<file path="src/rtl/cla_pkg.sv">
`default_nettype none
// ============================================================================
// Module      : cla_pkg
// Description : Shared types, constants and helpers for the pipelined
//               carry-lookahead adder/subtractor.
// Revision    : 1.0 - initial release
// ============================================================================
package cla_pkg;

    // Operation select: add, or subtract by inverting B and forcing carry-in.
    typedef enum logic {
        OP_ADD = 1'b0,
        OP_SUB = 1'b1
    } op_e;

    // Lookahead group size inside every slice.
    localparam int GROUP = 4;

    // Two's-complement overflow: like-signed operands producing an
    // opposite-signed result.
    function automatic logic ovf_f(input logic a_msb, input logic b_msb, input logic s_msb);
        return (a_msb == b_msb) && (s_msb != a_msb);
    endfunction

endpackage
`default_nettype wire

</file>
<file path="src/rtl/cla_slice.sv">
`default_nettype none
// ============================================================================
// Module      : cla_slice
// Description : Combinational SW-bit adder slice built from 4-bit
//               carry-lookahead groups, with group-level carry chaining.
//               Also exposes the carry into the slice MSB for overflow.
// Revision    : 1.0 - initial release
// ============================================================================
module cla_slice
    import cla_pkg::*;
#(
    parameter int SW = 16
) (
    input  logic [SW-1:0] a,
    input  logic [SW-1:0] b,
    input  logic          cin,
    output logic [SW-1:0] sum,
    output logic          cout,
    output logic          c_msb_in
);

    localparam int c_NG = SW / GROUP;

    logic [SW-1:0]   w_p;
    logic [SW-1:0]   w_g;
    logic [SW-1:0]   w_bc;
    logic [c_NG-1:0] w_gp;
    logic [c_NG-1:0] w_gg;
    // Unpacked so each group carry is its own node in the carry chain.
    logic            w_gc [c_NG+1];

    assign w_p   = a ^ b;
    assign w_g   = a & b;
    assign w_gc[0] = cin;

    generate
        for (genvar j = 0; j < c_NG; j++) begin : g_grp
            localparam int c_B = j * GROUP;

            // Group propagate / generate.
            assign w_gp[j] = &w_p[c_B +: GROUP];
            assign w_gg[j] = w_g[c_B+3]
                           | (w_p[c_B+3] & w_g[c_B+2])
                           | (w_p[c_B+3] & w_p[c_B+2] & w_g[c_B+1])
                           | (w_p[c_B+3] & w_p[c_B+2] & w_p[c_B+1] & w_g[c_B]);

            // Carry into the next group.
            assign w_gc[j+1] = w_gg[j] | (w_gp[j] & w_gc[j]);

            // Bit carries inside the group, all flattened from the group carry-in.
            assign w_bc[c_B]   = w_gc[j];
            assign w_bc[c_B+1] = w_g[c_B] | (w_p[c_B] & w_gc[j]);
            assign w_bc[c_B+2] = w_g[c_B+1]
                               | (w_p[c_B+1] & w_g[c_B])
                               | (w_p[c_B+1] & w_p[c_B] & w_gc[j]);
            assign w_bc[c_B+3] = w_g[c_B+2]
                               | (w_p[c_B+2] & w_g[c_B+1])
                               | (w_p[c_B+2] & w_p[c_B+1] & w_g[c_B])
                               | (w_p[c_B+2] & w_p[c_B+1] & w_p[c_B] & w_gc[j]);
        end
    endgenerate

    assign sum      = w_p ^ w_bc;
    assign cout     = w_gc[c_NG];
    assign c_msb_in = w_bc[SW-1];

endmodule
`default_nettype wire

</file>
<file path="src/rtl/pipelined_cla.sv">
`default_nettype none
// ============================================================================
// Module      : pipelined_cla
// Description : Pipelined carry-lookahead adder/subtractor. Operands are cut
//               into STAGES slices; stage k adds slice k with the carry
//               registered by stage k-1. Upper operand slices ride along
//               right-aligned, completed sum slices are shifted in from the
//               top. Single global advance gives valid/ready flow control.
// Revision    : 1.0 - initial release
// ============================================================================
module pipelined_cla
    import cla_pkg::*;
#(
    parameter int WIDTH  = 64,
    parameter int STAGES = 4
) (
    input  logic             clk,
    input  logic             rst_n,
    input  logic             in_valid,
    output logic             in_ready,
    input  logic [WIDTH-1:0] A,
    input  logic [WIDTH-1:0] B,
    input  logic             Cin,
    input  op_e              op,
    output logic             out_valid,
    input  logic             out_ready,
    output logic [WIDTH-1:0] Sum,
    output logic             Cout,
    output logic             Ovf,
    output logic             Zero
);

    localparam int c_SW = WIDTH / STAGES;

    logic             w_adv;
    logic [WIDTH-1:0] w_b_eff;
    logic             w_cin_eff;

    // Per-stage pipeline registers.
    logic             r_vld [STAGES];
    logic             r_c   [STAGES];
    logic [WIDTH-1:0] r_sum [STAGES];
    logic [WIDTH-1:0] r_a   [STAGES];
    logic [WIDTH-1:0] r_b   [STAGES];

    // Per-stage combinational slice inputs / outputs and next-state values.
    logic [c_SW-1:0]  w_sa   [STAGES];
    logic [c_SW-1:0]  w_sb   [STAGES];
    logic [c_SW-1:0]  w_ss   [STAGES];
    logic             w_sci  [STAGES];
    logic             w_sco  [STAGES];
    logic             w_cmsb [STAGES];
    logic             w_vin  [STAGES];
    logic [WIDTH-1:0] w_nsum [STAGES];
    logic [WIDTH-1:0] w_na   [STAGES];
    logic [WIDTH-1:0] w_nb   [STAGES];

    logic             r_ovf;
    logic             r_zero;
    logic             w_s_msb;

    // Whole pipe moves together: it advances unless a held result is blocked.
    assign w_adv    = !r_vld[STAGES-1] || out_ready;
    assign in_ready = w_adv;

    // Subtraction becomes A + ~B + 1 before the first slice sees the operands.
    assign w_b_eff   = (op == OP_SUB) ? ~B : B;
    assign w_cin_eff = (op == OP_SUB) ? 1'b1 : Cin;

    generate
        for (genvar k = 0; k < STAGES; k++) begin : g_stage
            if (k == 0) begin : g_first
                assign w_sa[k]  = A[c_SW-1:0];
                assign w_sb[k]  = w_b_eff[c_SW-1:0];
                assign w_sci[k] = w_cin_eff;
                assign w_vin[k] = in_valid;
                if (STAGES == 1) begin : g_full
                    assign w_nsum[k] = w_ss[k];
                end else begin : g_part
                    assign w_nsum[k] = {w_ss[k], {(WIDTH-c_SW){1'b0}}};
                end
            end else begin : g_next
                assign w_sa[k]   = r_a[k-1][c_SW-1:0];
                assign w_sb[k]   = r_b[k-1][c_SW-1:0];
                assign w_sci[k]  = r_c[k-1];
                assign w_vin[k]  = r_vld[k-1];
                assign w_nsum[k] = {w_ss[k], r_sum[k-1][WIDTH-1:c_SW]};
            end

            // Remaining upper operand bits, shifted down so the next slice is at bit 0.
            if (k == STAGES-1) begin : g_up_last
                assign w_na[k] = '0;
                assign w_nb[k] = '0;
            end else if (k == 0) begin : g_up_first
                assign w_na[k] = {{c_SW{1'b0}}, A[WIDTH-1:c_SW]};
                assign w_nb[k] = {{c_SW{1'b0}}, w_b_eff[WIDTH-1:c_SW]};
            end else begin : g_up_mid
                assign w_na[k] = {{c_SW{1'b0}}, r_a[k-1][WIDTH-1:c_SW]};
                assign w_nb[k] = {{c_SW{1'b0}}, r_b[k-1][WIDTH-1:c_SW]};
            end

            cla_slice #(
                .SW (c_SW)
            ) u_slice (
                .a        (w_sa[k]),
                .b        (w_sb[k]),
                .cin      (w_sci[k]),
                .sum      (w_ss[k]),
                .cout     (w_sco[k]),
                .c_msb_in (w_cmsb[k])
            );
        end
    endgenerate

    // Stage registers: load together on advance, clear on reset.
    always_ff @(posedge clk or negedge rst_n) begin
        if (!rst_n) begin
            for (int k = 0; k < STAGES; k++) begin
                r_vld[k] <= 1'b0;
                r_c[k]   <= 1'b0;
                r_sum[k] <= '0;
                r_a[k]   <= '0;
                r_b[k]   <= '0;
            end
        end else if (w_adv) begin
            for (int k = 0; k < STAGES; k++) begin
                r_vld[k] <= w_vin[k];
                r_c[k]   <= w_sco[k];
                r_sum[k] <= w_nsum[k];
                r_a[k]   <= w_na[k];
                r_b[k]   <= w_nb[k];
            end
        end
    end

    // Result MSB rebuilt from the carry into it, so overflow needs no sum-bit fanout.
    assign w_s_msb = w_sa[STAGES-1][c_SW-1] ^ w_sb[STAGES-1][c_SW-1] ^ w_cmsb[STAGES-1];

    // Flags are produced by the last stage alongside the final sum slice.
    always_ff @(posedge clk or negedge rst_n) begin
        if (!rst_n) begin
            r_ovf  <= 1'b0;
            r_zero <= 1'b0;
        end else if (w_adv) begin
            r_ovf  <= ovf_f(w_sa[STAGES-1][c_SW-1], w_sb[STAGES-1][c_SW-1], w_s_msb);
            r_zero <= (w_nsum[STAGES-1] == '0);
        end
    end

    assign out_valid = r_vld[STAGES-1];
    assign Sum       = r_sum[STAGES-1];
    assign Cout      = r_c[STAGES-1];
    assign Ovf       = r_ovf;
    assign Zero      = r_zero;

endmodule
`default_nettype wire

</file>
<file path="config.mk">
export PLATFORM = ihp-sg13g2
export DESIGN_NAME = pipelined_cla
export DESIGN_NICKNAME = d
export VERILOG_FILES = /design/src/rtl/cla_pkg.sv /design/src/rtl/cla_slice.sv /design/src/rtl/pipelined_cla.sv
export SDC_FILE = /design/constraint.sdc
export NUM_CORES = 1
export LEC_CHECK = 0
export BUFFER_PORTS_ARGS = -buffer_cell sg13g2_buf_4
export CORE_UTILIZATION = 60
export DETAILED_ROUTE_END_ITERATION = 16
export MAX_ROUTING_LAYER = Metal4
export PLACE_DENSITY = 0.88
export SLEW_MARGIN = 0
export SYNTH_ARGS = -nofsm -noshare
export SYNTH_HDL_FRONTEND = slang
export SYNTH_SLANG_ARGS = --single-unit
</file>
<file path="constraint.sdc">
create_clock -name clk -period 3.4 [get_ports clk]
set_clock_uncertainty 0.15 [all_clocks]
set_input_delay 0.17 -clock clk [delete_from_list [all_inputs] [get_ports clk]]
set_output_delay 0.17 -clock clk [all_outputs]
set_load 0.05 [all_outputs]
</file>
<file path="ihp-sg13g2_excerpts/config.mk">
# Some lines of ihp-sg13g2/config.mk
# The design's config.mk overrides what is set with ?=.
export DONT_USE_CELLS += \
sg13g2_lgcp_1 \
sg13g2_sighold \
sg13g2_slgcp_1 \
sg13g2_dfrbp_2
export IO_PLACER_V ?= Metal2
export IO_PLACER_H ?= Metal3
export CORE_MARGIN ?= 17.5
export PLACE_DENSITY ?= 0.65
export MIN_ROUTING_LAYER    ?= Metal2
export MAX_ROUTING_LAYER    ?= Metal5
</file>
<file path="ihp-sg13g2_excerpts/tech.lef">
# Some lines of ihp-sg13g2/lef/sg13g2_tech.lef
LAYER Metal2
  TYPE ROUTING ;
  DIRECTION VERTICAL ;
  PITCH 0.48 ;
  WIDTH 0.20 ;
END Metal2
LAYER Metal3
  TYPE ROUTING ;
  DIRECTION HORIZONTAL ;
  PITCH 0.42 ;
  WIDTH 0.20 ;
END Metal3
LAYER Metal4
  TYPE ROUTING ;
  DIRECTION VERTICAL ;
  PITCH 0.48 ;
  WIDTH 0.20 ;
END Metal4
LAYER Metal5
  TYPE ROUTING ;
  DIRECTION HORIZONTAL ;
  PITCH 0.42 ;
  WIDTH 0.20 ;
END Metal5
# Some lines of ihp-sg13g2/lef/sg13g2_stdcell.lef
SITE CoreSite
  CLASS CORE ;
  SIZE 0.48 BY 3.78 ;
END CoreSite
</file>
<file path="ihp-sg13g2_excerpts/setRC.tcl">
# Some lines of ihp-sg13g2/setRC.tcl
# kohm/um and pF/um, for estimates until the routed wires are extracted.
set_layer_rc -layer Metal2 -resistance 2.53519E-03 -capacitance 1.69121E-04
set_layer_rc -layer Metal3 -resistance 1.54329E-03 -capacitance 1.82832E-04
set_layer_rc -layer Metal4 -resistance 6.31424E-04 -capacitance 1.66454E-04
set_layer_rc -layer Metal5 -resistance 6.84051E-04 -capacitance 8.57431E-05
set_wire_rc -signal -resistance 2.07259E-03 -capacitance 1.73072E-04
set_wire_rc -clock -resistance 2.48603E-03 -capacitance 1.44812E-04
</file>
<file path="ihp-sg13g2_excerpts/cells.lib">
/* Excerpt of the cell library that the flow read, with its values unchanged. Cells: for some kinds
   of gate, the type with the most instances after synthesis of run 1. It also covers part of the
   worst setup path after synthesis of run 1. Delay tables are given for some arcs of that path, cut
   to the rows and columns near its slews and loads. Of an arc's conditions, only those that set its
   delay on the path are kept. Everything else is left out. */
/* ihp-sg13g2/lib/sg13g2_stdcell_typ_1p20V_25C.lib */
library (sg13g2_stdcell_typ_1p20V_25C) {
  delay_model : table_lookup;
  capacitive_load_unit (1,pf);
  leakage_power_unit : "1pW";
  time_unit : "1ns";
  voltage_unit : "1V";
  nom_temperature : 25;
  nom_voltage : 1.2;
  operating_conditions (sg13g2_stdcell_typ_1p20V_25C) {
    process : 1;
    temperature : 25;
    voltage : 1.2;
  }
  lu_table_template (TIMING_DELAY_7x7ds1) {
    variable_1 : input_net_transition;
    variable_2 : total_output_net_capacitance;
  }
  cell (sg13g2_a22oi_1) {
    area : 10.8486;
    pin (Y) {
      direction : "output";
      function : "!((A1*A2)+(B1*B2))";
      max_capacitance : 0.3;
      timing () {
        related_pin : "A2";
        timing_sense : negative_unate;
        timing_type : combinational;
        when : "(A1 * B1)";
        cell_fall (TIMING_DELAY_7x7ds1) {
          index_1 ("0.0186, 0.0966, 0.174");
          index_2 ("0.001, 0.0234");
          values ( \
            "0.0483823, 0.143352", \
            "0.0785711, 0.180684", \
            "0.0991092, 0.213344" \
          );
        }
      }
    }
    pin (A1) {
      direction : "input";
      capacitance : 0.00310361;
    }
    pin (A2) {
      direction : "input";
      capacitance : 0.00309569;
    }
    pin (B1) {
      direction : "input";
      capacitance : 0.00303787;
    }
    pin (B2) {
      direction : "input";
      capacitance : 0.00301539;
    }
  }
  cell (sg13g2_and2_1) {
    area : 9.072;
    pin (X) {
      direction : "output";
      function : "(A*B)";
      max_capacitance : 0.3;
      timing () {
        related_pin : "B";
        timing_sense : positive_unate;
        timing_type : combinational;
        cell_rise (TIMING_DELAY_7x7ds1) {
          index_1 ("0.0186, 0.0966");
          index_2 ("0.001, 0.0234, 0.039");
          values ( \
            "0.0708644, 0.139707, 0.183297", \
            "0.101782, 0.171414, 0.21506" \
          );
        }
      }
    }
    pin (A) {
      direction : "input";
      capacitance : 0.00254256;
    }
    pin (B) {
      direction : "input";
      capacitance : 0.00253612;
    }
  }
  cell (sg13g2_and3_1) {
    area : 12.7008;
    pin (X) {
      direction : "output";
      function : "(A*B*C)";
      max_capacitance : 0.3;
      timing () {
        related_pin : "A";
        timing_sense : positive_unate;
        timing_type : combinational;
        cell_fall (TIMING_DELAY_7x7ds1) {
          index_1 ("0.0186, 0.0966, 0.174");
          index_2 ("0.001, 0.0234");
          values ( \
            "0.0603311, 0.11736", \
            "0.0950463, 0.153547", \
            "0.117302, 0.177467" \
          );
        }
      }
    }
    pin (A) {
      direction : "input";
      capacitance : 0.00253572;
    }
    pin (B) {
      direction : "input";
      capacitance : 0.00251441;
    }
    pin (C) {
      direction : "input";
      capacitance : 0.00252248;
    }
  }
  cell (sg13g2_buf_1) {
    area : 7.2576;
    cell_leakage_power : 110.317;
    pin (X) {
      direction : "output";
      function : "A";
      max_capacitance : 0.3;
    }
    pin (A) {
      direction : "input";
      capacitance : 0.00226339;
    }
  }
  cell (sg13g2_buf_4) {
    area : 14.5152;
    pin (X) {
      direction : "output";
      function : "A";
      max_capacitance : 1.2;
      timing () {
        related_pin : "A";
        timing_sense : positive_unate;
        timing_type : combinational;
        cell_rise (TIMING_DELAY_7x7ds1) {
          index_1 ("0.0186, 0.0966, 0.174");
          index_2 ("0.001, 0.0936");
          values ( \
            "0.0708627, 0.146472", \
            "0.112562, 0.189354", \
            "0.142069, 0.221334" \
          );
        }
      }
    }
    pin (A) {
      direction : "input";
      capacitance : 0.00370215;
    }
  }
  cell (sg13g2_dfrbpq_1) {
    area : 48.9888;
    cell_leakage_power : 510.516;
    pin (Q) {
      direction : "output";
      function : "IQ";
      max_capacitance : 0.3;
    }
    pin (CLK) {
      direction : "input";
      capacitance : 0.00276968;
    }
    pin (D) {
      direction : "input";
      capacitance : 0.00141962;
    }
    pin (RESET_B) {
      direction : "input";
      capacitance : 0.00508666;
    }
    ff (IQ,IQN) {
      clear : "RESET_B'";
      clocked_on : "CLK";
      next_state : "D";
    }
  }
  cell (sg13g2_mux2_1) {
    area : 18.144;
    cell_leakage_power : 246.339;
    pin (X) {
      direction : "output";
      function : "(!S*A0)+(S*A1)";
      max_capacitance : 0.3;
    }
    pin (A0) {
      direction : "input";
      capacitance : 0.00278055;
    }
    pin (A1) {
      direction : "input";
      capacitance : 0.00288461;
    }
    pin (S) {
      direction : "input";
      capacitance : 0.00505031;
    }
  }
  cell (sg13g2_nand2_1) {
    area : 7.2576;
    cell_leakage_power : 81.2456;
    pin (Y) {
      direction : "output";
      function : "!(A*B)";
      max_capacitance : 0.3;
    }
    pin (A) {
      direction : "input";
      capacitance : 0.00288593;
    }
    pin (B) {
      direction : "input";
      capacitance : 0.00297812;
    }
  }
  cell (sg13g2_nand2b_1) {
    area : 9.072;
    pin (Y) {
      direction : "output";
      function : "!(!A_N*B)";
      max_capacitance : 0.3;
      timing () {
        related_pin : "A_N";
        timing_sense : positive_unate;
        timing_type : combinational;
        cell_fall (TIMING_DELAY_7x7ds1) {
          index_1 ("0.0186, 0.0966");
          index_2 ("0.001, 0.0234");
          values ( \
            "0.0626503, 0.158686", \
            "0.0948581, 0.191487" \
          );
        }
      }
    }
    pin (A_N) {
      direction : "input";
      capacitance : 0.00224218;
    }
    pin (B) {
      direction : "input";
      capacitance : 0.00302537;
    }
  }
  cell (sg13g2_o21ai_1) {
    area : 9.072;
    cell_leakage_power : 126.64;
    pin (Y) {
      direction : "output";
      function : "!((A1+A2)*B1)";
      max_capacitance : 0.3;
      timing () {
        related_pin : "A2";
        timing_sense : negative_unate;
        timing_type : combinational;
        cell_rise (TIMING_DELAY_7x7ds1) {
          index_1 ("0.0186, 0.0966");
          index_2 ("0.001, 0.0234, 0.039");
          values ( \
            "0.0584838, 0.216364, 0.323736", \
            "0.0878974, 0.251992, 0.359716" \
          );
        }
      }
    }
    pin (A1) {
      direction : "input";
      capacitance : 0.00337155;
    }
    pin (A2) {
      direction : "input";
      capacitance : 0.0033406;
    }
    pin (B1) {
      direction : "input";
      capacitance : 0.00320963;
    }
  }
  cell (sg13g2_or4_1) {
    area : 14.5152;
    pin (X) {
      direction : "output";
      function : "(A+B+C+D)";
      max_capacitance : 0.3;
      timing () {
        related_pin : "B";
        timing_sense : positive_unate;
        timing_type : combinational;
        cell_fall (TIMING_DELAY_7x7ds1) {
          index_1 ("0.0186, 0.0966");
          index_2 ("0.001, 0.0234, 0.039");
          values ( \
            "0.181325, 0.268258, 0.309495", \
            "0.207851, 0.294941, 0.336359" \
          );
        }
      }
    }
    pin (A) {
      direction : "input";
      capacitance : 0.00258785;
    }
    pin (B) {
      direction : "input";
      capacitance : 0.00249715;
    }
    pin (C) {
      direction : "input";
      capacitance : 0.00246439;
    }
    pin (D) {
      direction : "input";
      capacitance : 0.00238229;
    }
  }
}
</file>
# Cells and area after synthesis of run 1, for the excerpt's cell types

Cells by type:

| cell type                     | number | area of all instances (um2) |
|---|---|---|
| dfrbpq_1                      | 362    | 17733.9 |
| mux2_1                        | 233    | 4227.6 |
| buf_1                         | 227    | 1647.5 |
| o21ai_1                       | 177    | 1605.7 |
| nand2_1                       | 155    | 1124.9 |
| a22oi_1                       | 19     | 206.1 |
| and2_1                        | 16     | 145.2 |
| nand2b_1                      | 15     | 136.1 |
| and3_1                        | 9      | 114.3 |
| buf_4                         | 7      | 101.6 |
| or4_1                         | 6      | 87.1 |
| types not in the excerpt (24) | 579    | 6395.8 |
| all cells                     | 1805   | 33525.8 |

# Worst setup path after synthesis of run 1, arc by arc

No wires, ideal clock.

Path type: input to register
Arrival at the input port: 0.1700 ns

Arc by arc:

| cell type | pins     | edge in and out | input transition (ns) | fanout | output load (pF) | arc delay (ns) |
|---|---|---|---|---|---|---|
| buf_4     | A -> X   | fall -> fall    | 0.0000                | 8      | 0.0224           | 0.0683 |
| nand2b_1  | A_N -> Y | fall -> fall    | 0.0314                | 2      | 0.0053           | 0.0864 |
| a21o_1    | A2 -> X  | fall -> fall    | 0.0461                | 2      | 0.0086           | 0.1335 |
| a21o_1    | A1 -> X  | fall -> fall    | 0.0438                | 2      | 0.0061           | 0.1161 |
| o21ai_1   | A2 -> Y  | fall -> rise    | 0.0373                | 2      | 0.0057           | 0.0990 |
| and2_1    | B -> X   | rise -> rise    | 0.0960                | 1      | 0.0027           | 0.1067 |
| buf_2     | A -> X   | rise -> rise    | 0.0269                | 5      | 0.0153           | 0.0820 |
| a221oi_1  | B2 -> Y  | rise -> fall    | 0.0431                | 1      | 0.0029           | 0.0677 |
| a221oi_1  | B1 -> Y  | fall -> rise    | 0.0822                | 1      | 0.0039           | 0.1431 |
| buf_4     | A -> X   | rise -> rise    | 0.1187                | 5      | 0.0156           | 0.1332 |
| a22oi_1   | A2 -> Y  | rise -> fall    | 0.0372                | 2      | 0.0055           | 0.0751 |
| or4_1     | B -> X   | fall -> fall    | 0.0679                | 1      | 0.0036           | 0.2080 |
| buf_4     | A -> X   | fall -> fall    | 0.0439                | 3      | 0.0084           | 0.0797 |
| a22oi_1   | B1 -> Y  | fall -> rise    | 0.0226                | 1      | 0.0039           | 0.0755 |
| buf_4     | A -> X   | rise -> rise    | 0.0731                | 4      | 0.0119           | 0.1090 |
| nand4_1   | C -> Y   | rise -> fall    | 0.0317                | 1      | 0.0025           | 0.0958 |
| and3_1    | A -> X   | fall -> fall    | 0.0740                | 1      | 0.0014           | 0.0861 |

Arrival time: 1.9352 ns
Data required time: 3.1327 ns
Slack: 1.1975 ns

==> results.sh, run 1 <==
export IMPL_place_congestion=0.6820
export IMPL_drc=0
export IMPL_clockRootBuffer="buf_8"
export IMPL_min_path_cells=4
export IMPL_fmax_mhz=406.4
export IMPL_p_per_area_nw_per_um2=460.7
export IMPL_drv_cap=0
export IMPL_routedWlPerCell_um=29.81
export IMPL_rr_worst_depth=12
export IMPL_netlist_area_um2=33530
export IMPL_cts_resized_gates=0
export IMPL_finalInstanceArea_um2=39640
export IMPL_layout_common_cells="dfrbpq_1 (362), mux2_1 (233), buf_4 (202), o21ai_1 (177), buf_1 (161)"
export IMPL_ant_nets=0
export IMPL_dieArea_um2=73650
export IMPL_post_cts_setup_buffers=0
export IMPL_leakagePower_nw=1344
export IMPL_grt_max_degree=9
export IMPL_status="complete, no violations"
export IMPL_grt_util_all_layers_pct=15.02
export IMPL_timing_rr_end="r_sum[191]"
export IMPL_reg2reg_slack_ns=0.99
export IMPL_endpoint_kind="flop"
export IMPL_hpwlAfterDp_um=45480
export IMPL_rsz0062_at_grt="false"
export IMPL_die_w_um=271.4
export IMPL_nets=2205
export IMPL_crit_type="in -> reg"
export IMPL_first_global_vias=13800
export IMPL_io_pins=203
export IMPL_finalSetupViolations=0
export IMPL_antenna_found_initial=0
export IMPL_cts_buffers=55
export IMPL_hold_buffers=102
export IMPL_grt_pass1_wl_um=96590
export IMPL_fp_coreArea_um2=55230
export IMPL_hold_end="r_c[3]"
export IMPL_worst_pin_slew_ns=0.3821
export IMPL_synth_nets=1939
export IMPL_ir_drop_mv=12.02
export IMPL_start_kind="primary input"
export IMPL_clkTransAtPathRegs_ns=0.02
export IMPL_yosys_cell_types_count=35
export IMPL_hold_path_class="in -> reg"
export IMPL_portBuffers=202
export IMPL_slew_headroom_pct=84.76
export IMPL_htree_levels=3
export IMPL_rows=62
export IMPL_critPathRequiredTime_ns=3.45
export IMPL_yosys_register_bits=362
export IMPL_syn2layout_area_growth_pct=18.23
export IMPL_synth_seq_area_share_pct=52.90
export IMPL_hold_viol=0
export IMPL_first_pass_iters=5
export IMPL_clock_latency_ns=0.32
export IMPL_fin_tns_setup_ns=0
export IMPL_r2r_start="r_c[3]"
export IMPL_route_vias_total=13480
export IMPL_placed_area_um2=35530
export IMPL_drive_above_1_share_pct=13.18
export IMPL_avgSynthCellArea_um2=18.57
export IMPL_clock_sinks=362
export IMPL_nWellTaps=0
export IMPL_crit_path_max_fanout=8
export IMPL_initial_core_util_pct=60.70
export IMPL_hp_start="A[15]"
export IMPL_final_common_cell="dfrbpq_1"
export IMPL_drtIter0Drc=889
export IMPL_die_h_um=271.4
export IMPL_grt_ovfl_total=0
export IMPL_cts_buffer_depth=3
export IMPL_maxSlewViolCount=0
export IMPL_wl_um=61790
export IMPL_vias_per_cell=6.502
export IMPL_synthCells=1805
export IMPL_cts_tree="built"
export IMPL_min_period_over_period_pct=72.36
export IMPL_drv_fanout=0
export IMPL_arrival_ns=2.51
export IMPL_yosys_warnings=1
export IMPL_fill_cells=2186
export IMPL_fin_crit_ns=2.460
-- registers in the layout, indices dropped and copies added, names as in the netlist, 3 cells and up --
name / flops
r_a: 96
r_b: 96
r_sum: 96
Sum: 64
r_c: 3
r_vld: 3
-- cell type report --
type	count	area (µm²)	share of cell area (%)
diodes	1	5.443	0.01373
repair buffers	466	5775	14.57
clock buffers	58	2435	6.143
multi-input cells	1143	13450	33.93
flip-flops and latches	362	17730	44.74
inverters	43	239.5	0.6042
-- synthesized netlist by cell type (all sizes together) --
master	instances	area, µm²
dfrbpq	362	17730
buf	257	2103
mux2	233	4228
o21ai	177	1606
nand2	157	1147
xnor2	142	2061
a21oi	81	762.0
nor2	78	569.7
inv	43	239.5
xor2	37	537.1
nor3	30	286.7
nand3	29	263.1
a21o	27	342.9
or2	21	190.5
a22oi	19	206.1
nor2b	17	154.2
and2	16	145.2
nor4	16	185.1
nand2b	15	136.1
a221oi	14	203.2
and3	9	114.3
nand4	9	97.98
or4	6	87.09
nand3b	5	63.50
or3	5	63.50
-- worst max-delay path by stage --
stage          slack (ns)  cells after the start          to   start
2_1_floorplan        1.20                     17      r_c[3]    A[3]
3_3_place_gp         0.87                     14      r_c[3]      op
3_5_place_dp         0.68                     14      r_c[3]      op
4_1_cts              0.97                     12  r_sum[191]  r_c[3]
5_1_grt              0.79                     14      r_c[3]      op
6_report             0.94                     14      r_c[3]    A[6]
-- critical path: stages --
cell	delay [ns]
buf_4	0.07
buf_1	0.15
xor2_1	0.24
nor2_2	0.08
a22oi_1	0.17
a21o_1	0.14
nand3_1	0.09
a21o_1	0.15
a221oi_1	0.35
a22oi_1	0.19
or4_1	0.26
a22oi_1	0.18
nand4_1	0.16
and3_1	0.10
-- per-stage QoR --
step / hold WS, ns / total power [mW] / worst slack (ns) / util, % / cells
final: 0.04674 / 18.26 / 0.9396 / 71.77 / 2073
after global routing: 0.02852 / 19.06 / 0.7875 / 71.76 / 2072
after CTS: 0.01548 / 18.21 / 0.9730 / 71.76 / 2072
after detailed placement: 0.1254 / 14.63 / 0.6814 / 64.33 / 1912
after global placement: 0.1192 / 14.34 / 0.8652 / 64.33 / 1912
after floorplan: 0.1103 / 13.23 / 1.198 / - / 1805
-- cells by family after synthesis --
family / synth area share, %
AO/OA/AOI/OAI: 9.306
XOR/XNOR: 7.750
buffers and inverters: 6.987
flip-flops: 52.90
multiplexers: 12.61
AND/OR/NAND/NOR: 10.45
-- report_power, final --
part	internal, mW	switching (mW)	total (mW)
combinational	2.57	2.84	5.41
sequential	8.32	1.05	9.37
clock	2.28	1.20	3.48
total	13.2	5.09	18.3
-- routing by layer --
layer	vias up	GRT usage, %	wire [µm]
Metal5	-	-	0
Metal2	6220	29.35	34570
Metal4	0	0.5075	2891
Metal1	6828	-	-
Metal3	431	15.17	24330
(Power assumes the default switching activity.)
==> run 2, diff against run 1 <==
--- a/config.mk
+++ b/config.mk
@@ -6,10 +6,10 @@
 export NUM_CORES = 1
 export LEC_CHECK = 0
 export BUFFER_PORTS_ARGS = -buffer_cell sg13g2_buf_4
-export CORE_UTILIZATION = 60
+export CORE_UTILIZATION = 53
 export DETAILED_ROUTE_END_ITERATION = 16
 export MAX_ROUTING_LAYER = Metal4
-export PLACE_DENSITY = 0.88
+export PLACE_DENSITY = 0.82
 export SLEW_MARGIN = 0
 export SYNTH_ARGS = -nofsm -noshare
 export SYNTH_HDL_FRONTEND = slang
==> constraint.sdc (replaced) <==
create_clock -name clk -period 2.07 [get_ports clk]
set_clock_uncertainty 0.15 [all_clocks]
set_input_delay 0.1035 -clock clk [delete_from_list [all_inputs] [get_ports clk]]
set_output_delay 0.1035 -clock clk [all_outputs]
set_load 0.05 [all_outputs]
==> results.sh, run 2 (same netlist as run 1, synthesis figures left out) <==
export IMPL_status="finished with violations"
export IMPL_violations="setup timing"
export IMPL_clockRootBuffer="buf_8"
export IMPL_place_congestion=0.6622
export IMPL_syn2layout_area_growth_pct=22.05
export IMPL_htree_levels=3
export IMPL_leakagePower_nw=1728
export IMPL_drtIter0Drc=825
export IMPL_fmax_mhz=478.2
export IMPL_portBuffers=202
export IMPL_place_ws_ns=-0.2004
export IMPL_fin_ws_ns=-0.02135
export IMPL_final_common_cell="dfrbpq_1"
export IMPL_diodes=0
export IMPL_die_w_um=286.5
export IMPL_drc=0
export IMPL_post_route_util_pct=65.33
export IMPL_drive_above_1_share_pct=15.08
export IMPL_fp_coreArea_um2=62630
export IMPL_grt_ovfl_total=0
export IMPL_arrival_ns=2.14
export IMPL_layout_common_cells="dfrbpq_1 (347), buf_1 (260), mux2_1 (233), buf_4 (199), o21ai_1 (177)"
export IMPL_finalInstanceArea_um2=40920
export IMPL_antenna_found_initial=0
export IMPL_initial_core_util_pct=53.53
export IMPL_drv_cap=0
export IMPL_grt_max_degree=9
export IMPL_hold_path_class="in -> reg"
export IMPL_worst_pin_slew_ns=0.3645
export IMPL_hold_viol=0
export IMPL_cts_buffer_depth=3
export IMPL_min_period_over_period_pct=101.0
export IMPL_ant_nets=0
export IMPL_cts_tree="built"
export IMPL_ir_drop_mv=8.706
export IMPL_fill_cells=2759
export IMPL_crit_type="in -> reg"
export IMPL_reg_top3="r_a x96, r_b x96, r_sum x96"
export IMPL_wl_um=63540
export IMPL_finalSetupViolations=1
export IMPL_final_cells=2202
export IMPL_first_pass_iters=5
export IMPL_die_h_um=286.5
export IMPL_io_pins=203
export IMPL_drv_fanout=0
export IMPL_rsz0062_at_grt="true"
export IMPL_grt_util_all_layers_pct=13.66
export IMPL_crit_path_max_fanout=5
export IMPL_p_per_area_nw_per_um2=747.3
export IMPL_critPathRequiredTime_ns=2.11
export IMPL_routedWlPerCell_um=28.85
export IMPL_fin_crit_ns=2.091
export IMPL_clkTransAtPathRegs_ns=0.03
export IMPL_clock_latency_ns=0.32
export IMPL_start_kind="primary input"
export IMPL_nets=2335
export IMPL_dieArea_um2=82090
export IMPL_clock_sinks=362
export IMPL_grt_pass1_wl_um=98130
export IMPL_route_vias_total=13870
export IMPL_cts_buffers=55
export IMPL_vias_per_cell=6.299
export IMPL_rr_worst_depth=13
export IMPL_rows=66
export IMPL_endpoint_kind="flop"
export IMPL_placed_area_um2=36250
export IMPL_nWellTaps=0
export IMPL_first_global_vias=14260
export IMPL_slew_headroom_pct=85.46
export IMPL_maxSlewViolCount=0
export IMPL_min_path_cells=5
export IMPL_hpwlAfterDp_um=46960
export IMPL_dp_cells=2001
-- run 2: cell types whose count changed in the layout (fill, tap and decap cells not counted), moves of 5 or more --
cell / previous run / this run
buf_1: 161 / 260
buf_2: 1 / 21
dfrbpq_1: 362 / 347
dfrbpq_2: 0 / 15
a21oi_1: 76 / 70
a21oi_2: 5 / 11
dlygate4sd3_1: 102 / 108
buf_8: 9 / 14
-- run 2: metrics by stage --
step | TNS (ns) | hold slack, ns | power, mW
detailed placement | -0.8797 | 0.1176 | 24.30
floorplan | -0.02436 | 0.04907 | 21.73
finish | -0.02135 | 0.03805 | 30.58
CTS | 0 | 0.002434 | 30.34
global route | -0.7132 | 0.008960 | 31.93
global placement | -0.1225 | 0.1155 | 23.88
-- run 2: repair_timing --
item,4_1_cts,5_1_grt
hold buffers,110,0
pin swaps,9,61
resized for setup,8,43
endpoints found under the hold margin,108,0
endpoints found under the setup margin,9,21
setup buffers,12,26
-- run 2: area by class of cell --
| class | instances | area [µm²] | area share [%] |
|---|---|---|---|
| Clock buffer | 58 | 2435 | 5.951 |
| Inverter | 43 | 243.1 | 0.5942 |
| Multi-Input combinational cell | 1143 | 13560 | 33.13 |
| Sequential cell | 362 | 17760 | 43.41 |
| Timing Repair Buffer | 596 | 6922 | 16.92 |
-- run 2: worst paths after layout --
kind	from	endpoint	slack [ns]
hold / removal	A[9]	r_sum[249]	0.04
max in group asynchronous	rst_n	r_b[79]	0.81
hold reg to reg	r_b[233]	r_b[233]	0.13
min in group asynchronous	rst_n	r_a[156]	0.35
setup / recovery	B[6]	r_c[3]	-0.02
setup reg to reg	r_b[133]	r_c[1]	0.02
-- run 2: critical path: stages --
cell,delay (ns)
buf_16,0.06
a21o_1,0.12
o21ai_1,0.12
a221oi_1,0.14
a221oi_1,0.24
o21ai_1,0.11
a21o_1,0.13
a221oi_1,0.18
buf_2,0.15
a22oi_1,0.10
or4_1,0.25
a22oi_1,0.17
nand4_1,0.14
and3_1,0.12
-- run 2: layer usage --
layer / up-vias / GRT usage, % / routed length (µm)
Metal5: - / - / 0
Metal4: 0 / 0.3715 / 2125
Metal3: 335 / 14.70 / 26040
Metal2: 6447 / 25.65 / 35380
Metal1: 7089 / - / -
-- run 2: where the power goes --
| group | switching (mW) | internal [mW] |
|---|---|---|
| logic | 4.90 | 4.61 |
| clock network | 1.97 | 3.74 |
| registers | 1.67 | 13.7 |
==> run 3, diff against run 2 <==
--- a/config.mk
+++ b/config.mk
@@ -7,10 +7,13 @@
 export LEC_CHECK = 0
 export BUFFER_PORTS_ARGS = -buffer_cell sg13g2_buf_4
 export CORE_UTILIZATION = 53
+export CTS_CLUSTER_SIZE = 7
 export DETAILED_ROUTE_END_ITERATION = 16
 export MAX_ROUTING_LAYER = Metal4
 export PLACE_DENSITY = 0.82
+export SETUP_SLACK_MARGIN = 0.4
 export SLEW_MARGIN = 0
 export SYNTH_ARGS = -nofsm -noshare
 export SYNTH_HDL_FRONTEND = slang
+export SYNTH_HIERARCHICAL = 1
 export SYNTH_SLANG_ARGS = --single-unit
==> results.sh, run 3 <==
export IMPL_syn2layout_area_growth_pct=28.15
export IMPL_critPathRequiredTime_ns=2.13
export IMPL_initial_core_util_pct=53.66
export IMPL_clockRootBuffer="buf_8"
export IMPL_ant_nets=0
export IMPL_dp_cells=1794
export IMPL_fin_crit_ns=2.260
export IMPL_die_w_um=283.5
export IMPL_wl_metal2_um=36400
export IMPL_drv_fanout=0
export IMPL_grt_ovfl_total=0
export IMPL_drive_above_1_share_pct=19.12
export IMPL_rows=65
export IMPL_portBuffers=202
export IMPL_rsz0062_at_grt="true"
export IMPL_drv_cap=0
export IMPL_reg_top3="r_a x96, r_b x96, r_sum x96"
export IMPL_htree_levels=3
export IMPL_diodes=0
export IMPL_cts_buffers=61
export IMPL_grt_util_all_layers_pct=14.13
export IMPL_first_global_vias=13780
export IMPL_final_common_cell="dfrbpq_1"
export IMPL_antenna_found_initial=0
export IMPL_rr_worst_depth=12
export IMPL_first_pass_iters=5
export IMPL_finalSetupViolations=4
export IMPL_cts_buffer_depth=3
export IMPL_avgSynthCellArea_um2=21.67
export IMPL_wl_um=65540
export IMPL_clock_latency_ns=0.34
export IMPL_hold_viol=0
export IMPL_drtIter0Drc=1010
export IMPL_maxSlewViolCount=0
export IMPL_grt_max_degree=9
export IMPL_clock_sinks=362
export IMPL_synthCells=1510
export IMPL_finalInstanceArea_um2=41930
export IMPL_route_vias_total=13470
export IMPL_dr_wl_metal4_um=3087
export IMPL_hold_path_class="in -> reg"
export IMPL_status="finished with violations"
export IMPL_routedWlPerCell_um=30.78
export IMPL_nWellTaps=0
export IMPL_crit_path_max_fanout=4
export IMPL_start_kind="flop"
export IMPL_leakagePower_nw=1618
export IMPL_drc=0
export IMPL_slew_headroom_pct=82.98
export IMPL_clkTransAtPathRegs_ns=0.03
export IMPL_min_period_over_period_pct=109.2
export IMPL_wl_metal3_um=26050
export IMPL_grt_pass1_wl_um=98310
export IMPL_vias_per_cell=6.326
export IMPL_io_pins=203
export IMPL_endpoint_kind="flop"
export IMPL_ir_drop_mv=8.939
export IMPL_netlist_area_um2=32720
export IMPL_p_per_area_nw_per_um2=794.9
export IMPL_layout_common_cells="dfrbpq_1 (324), mux2_1 (315), buf_1 (307), buf_4 (204), xnor2_1 (148)"
export IMPL_violations="setup timing"
export IMPL_dieArea_um2=80350
export IMPL_yosys_warnings=7
export IMPL_worst_pin_slew_ns=0.4266
export IMPL_synth_nets=1644
export IMPL_nets=2233
export IMPL_fin_ws_ns=-0.1904
export IMPL_fmax_mhz=442.4
export IMPL_final_cells=2129
export IMPL_place_congestion=0.6443
export IMPL_fp_coreArea_um2=60970
export IMPL_maxUsedRoutingLayer="Metal4"
export IMPL_cts_tree="built"
export IMPL_crit_type="reg -> reg"
export IMPL_hpwlAfterDp_um=45620
export IMPL_die_h_um=283.5
export IMPL_min_path_cells=5
export IMPL_arrival_ns=2.32
export IMPL_placed_area_um2=35730
==> run 3: worst max-delay path, cell delays in order (launching register included) <==
cell	delay (ns)
dfrbpq_1	0.21
and2_1	0.13
a221oi_1	0.23
and4_1	0.24
a21oi_2	0.09
buf_1	0.09
nor4_1	0.18
a21o_1	0.15
xnor2_1	0.09
nor4_1	0.16
nand4_1	0.11
or4_1	0.21
o21ai_1	0.08
==> run 3: layout make-up <==
type                    count  area (µm²)
multi-input cells        1005       13520
clock inverters             1       7.258
flip-flops and latches    362       17800
fillers                  2409       19050
clock buffers              92        2948
repair buffers            644        7504
inverters                  25       148.8
==> run 3: path summary, 6_finish.rpt <==
path | startpoint | to | slack (ns)
max in group asynchronous | rst_n | Sum[32] | 0.82
worst min-delay path | A[5] | r_sum[246] | 0.03
worst max-delay path | r_a[74] | Zero | -0.19
min in group asynchronous | rst_n | r_a[139] | 0.37
worst min register to register | r_b[237] | r_b[237] | 0.13
worst max register to register | r_a[74] | Zero | -0.19
==> run 3: where the power goes <==
group	switching, mW	internal, mW
Clock	2.16	4.37
Combinational	5.35	5.78
Sequential	1.82	13.9
==> run 3: through the flow <==
step,hold slack [ns],util (%),setup slack [ns],setup TNS (ns),power (mW)
floorplan,0.05051,-,-0.02000,-0.02195,22.62
global placement,0.1202,58.59,-0.09161,-0.09161,25.07
detailed placement,0.1261,58.59,-0.1553,-0.2149,25.46
CTS,0.005974,67.80,-0.04097,-0.04097,32.67
global route,0.02248,68.76,-0.3016,-1.005,34.73
finish,0.03068,68.76,-0.1904,-0.4762,33.33
==> run 3: repair_timing <==
item / in CTS / in global routing
setup buffers: 77 / 47
pin swaps: 57 / 71
hold endpoints to repair: 126 / 1
endpoints found under the setup margin: 22 / 37
hold buffers: 117 / 1
gates resized for setup: 45 / 45
==> run 3: routing by layer <==
metal / vias up / track usage (%)
Metal1: 6743 / -
Metal2: 6307 / 27.07
Metal3: 418 / 14.55
Metal4: 0 / 0.6676
Metal5: - / -
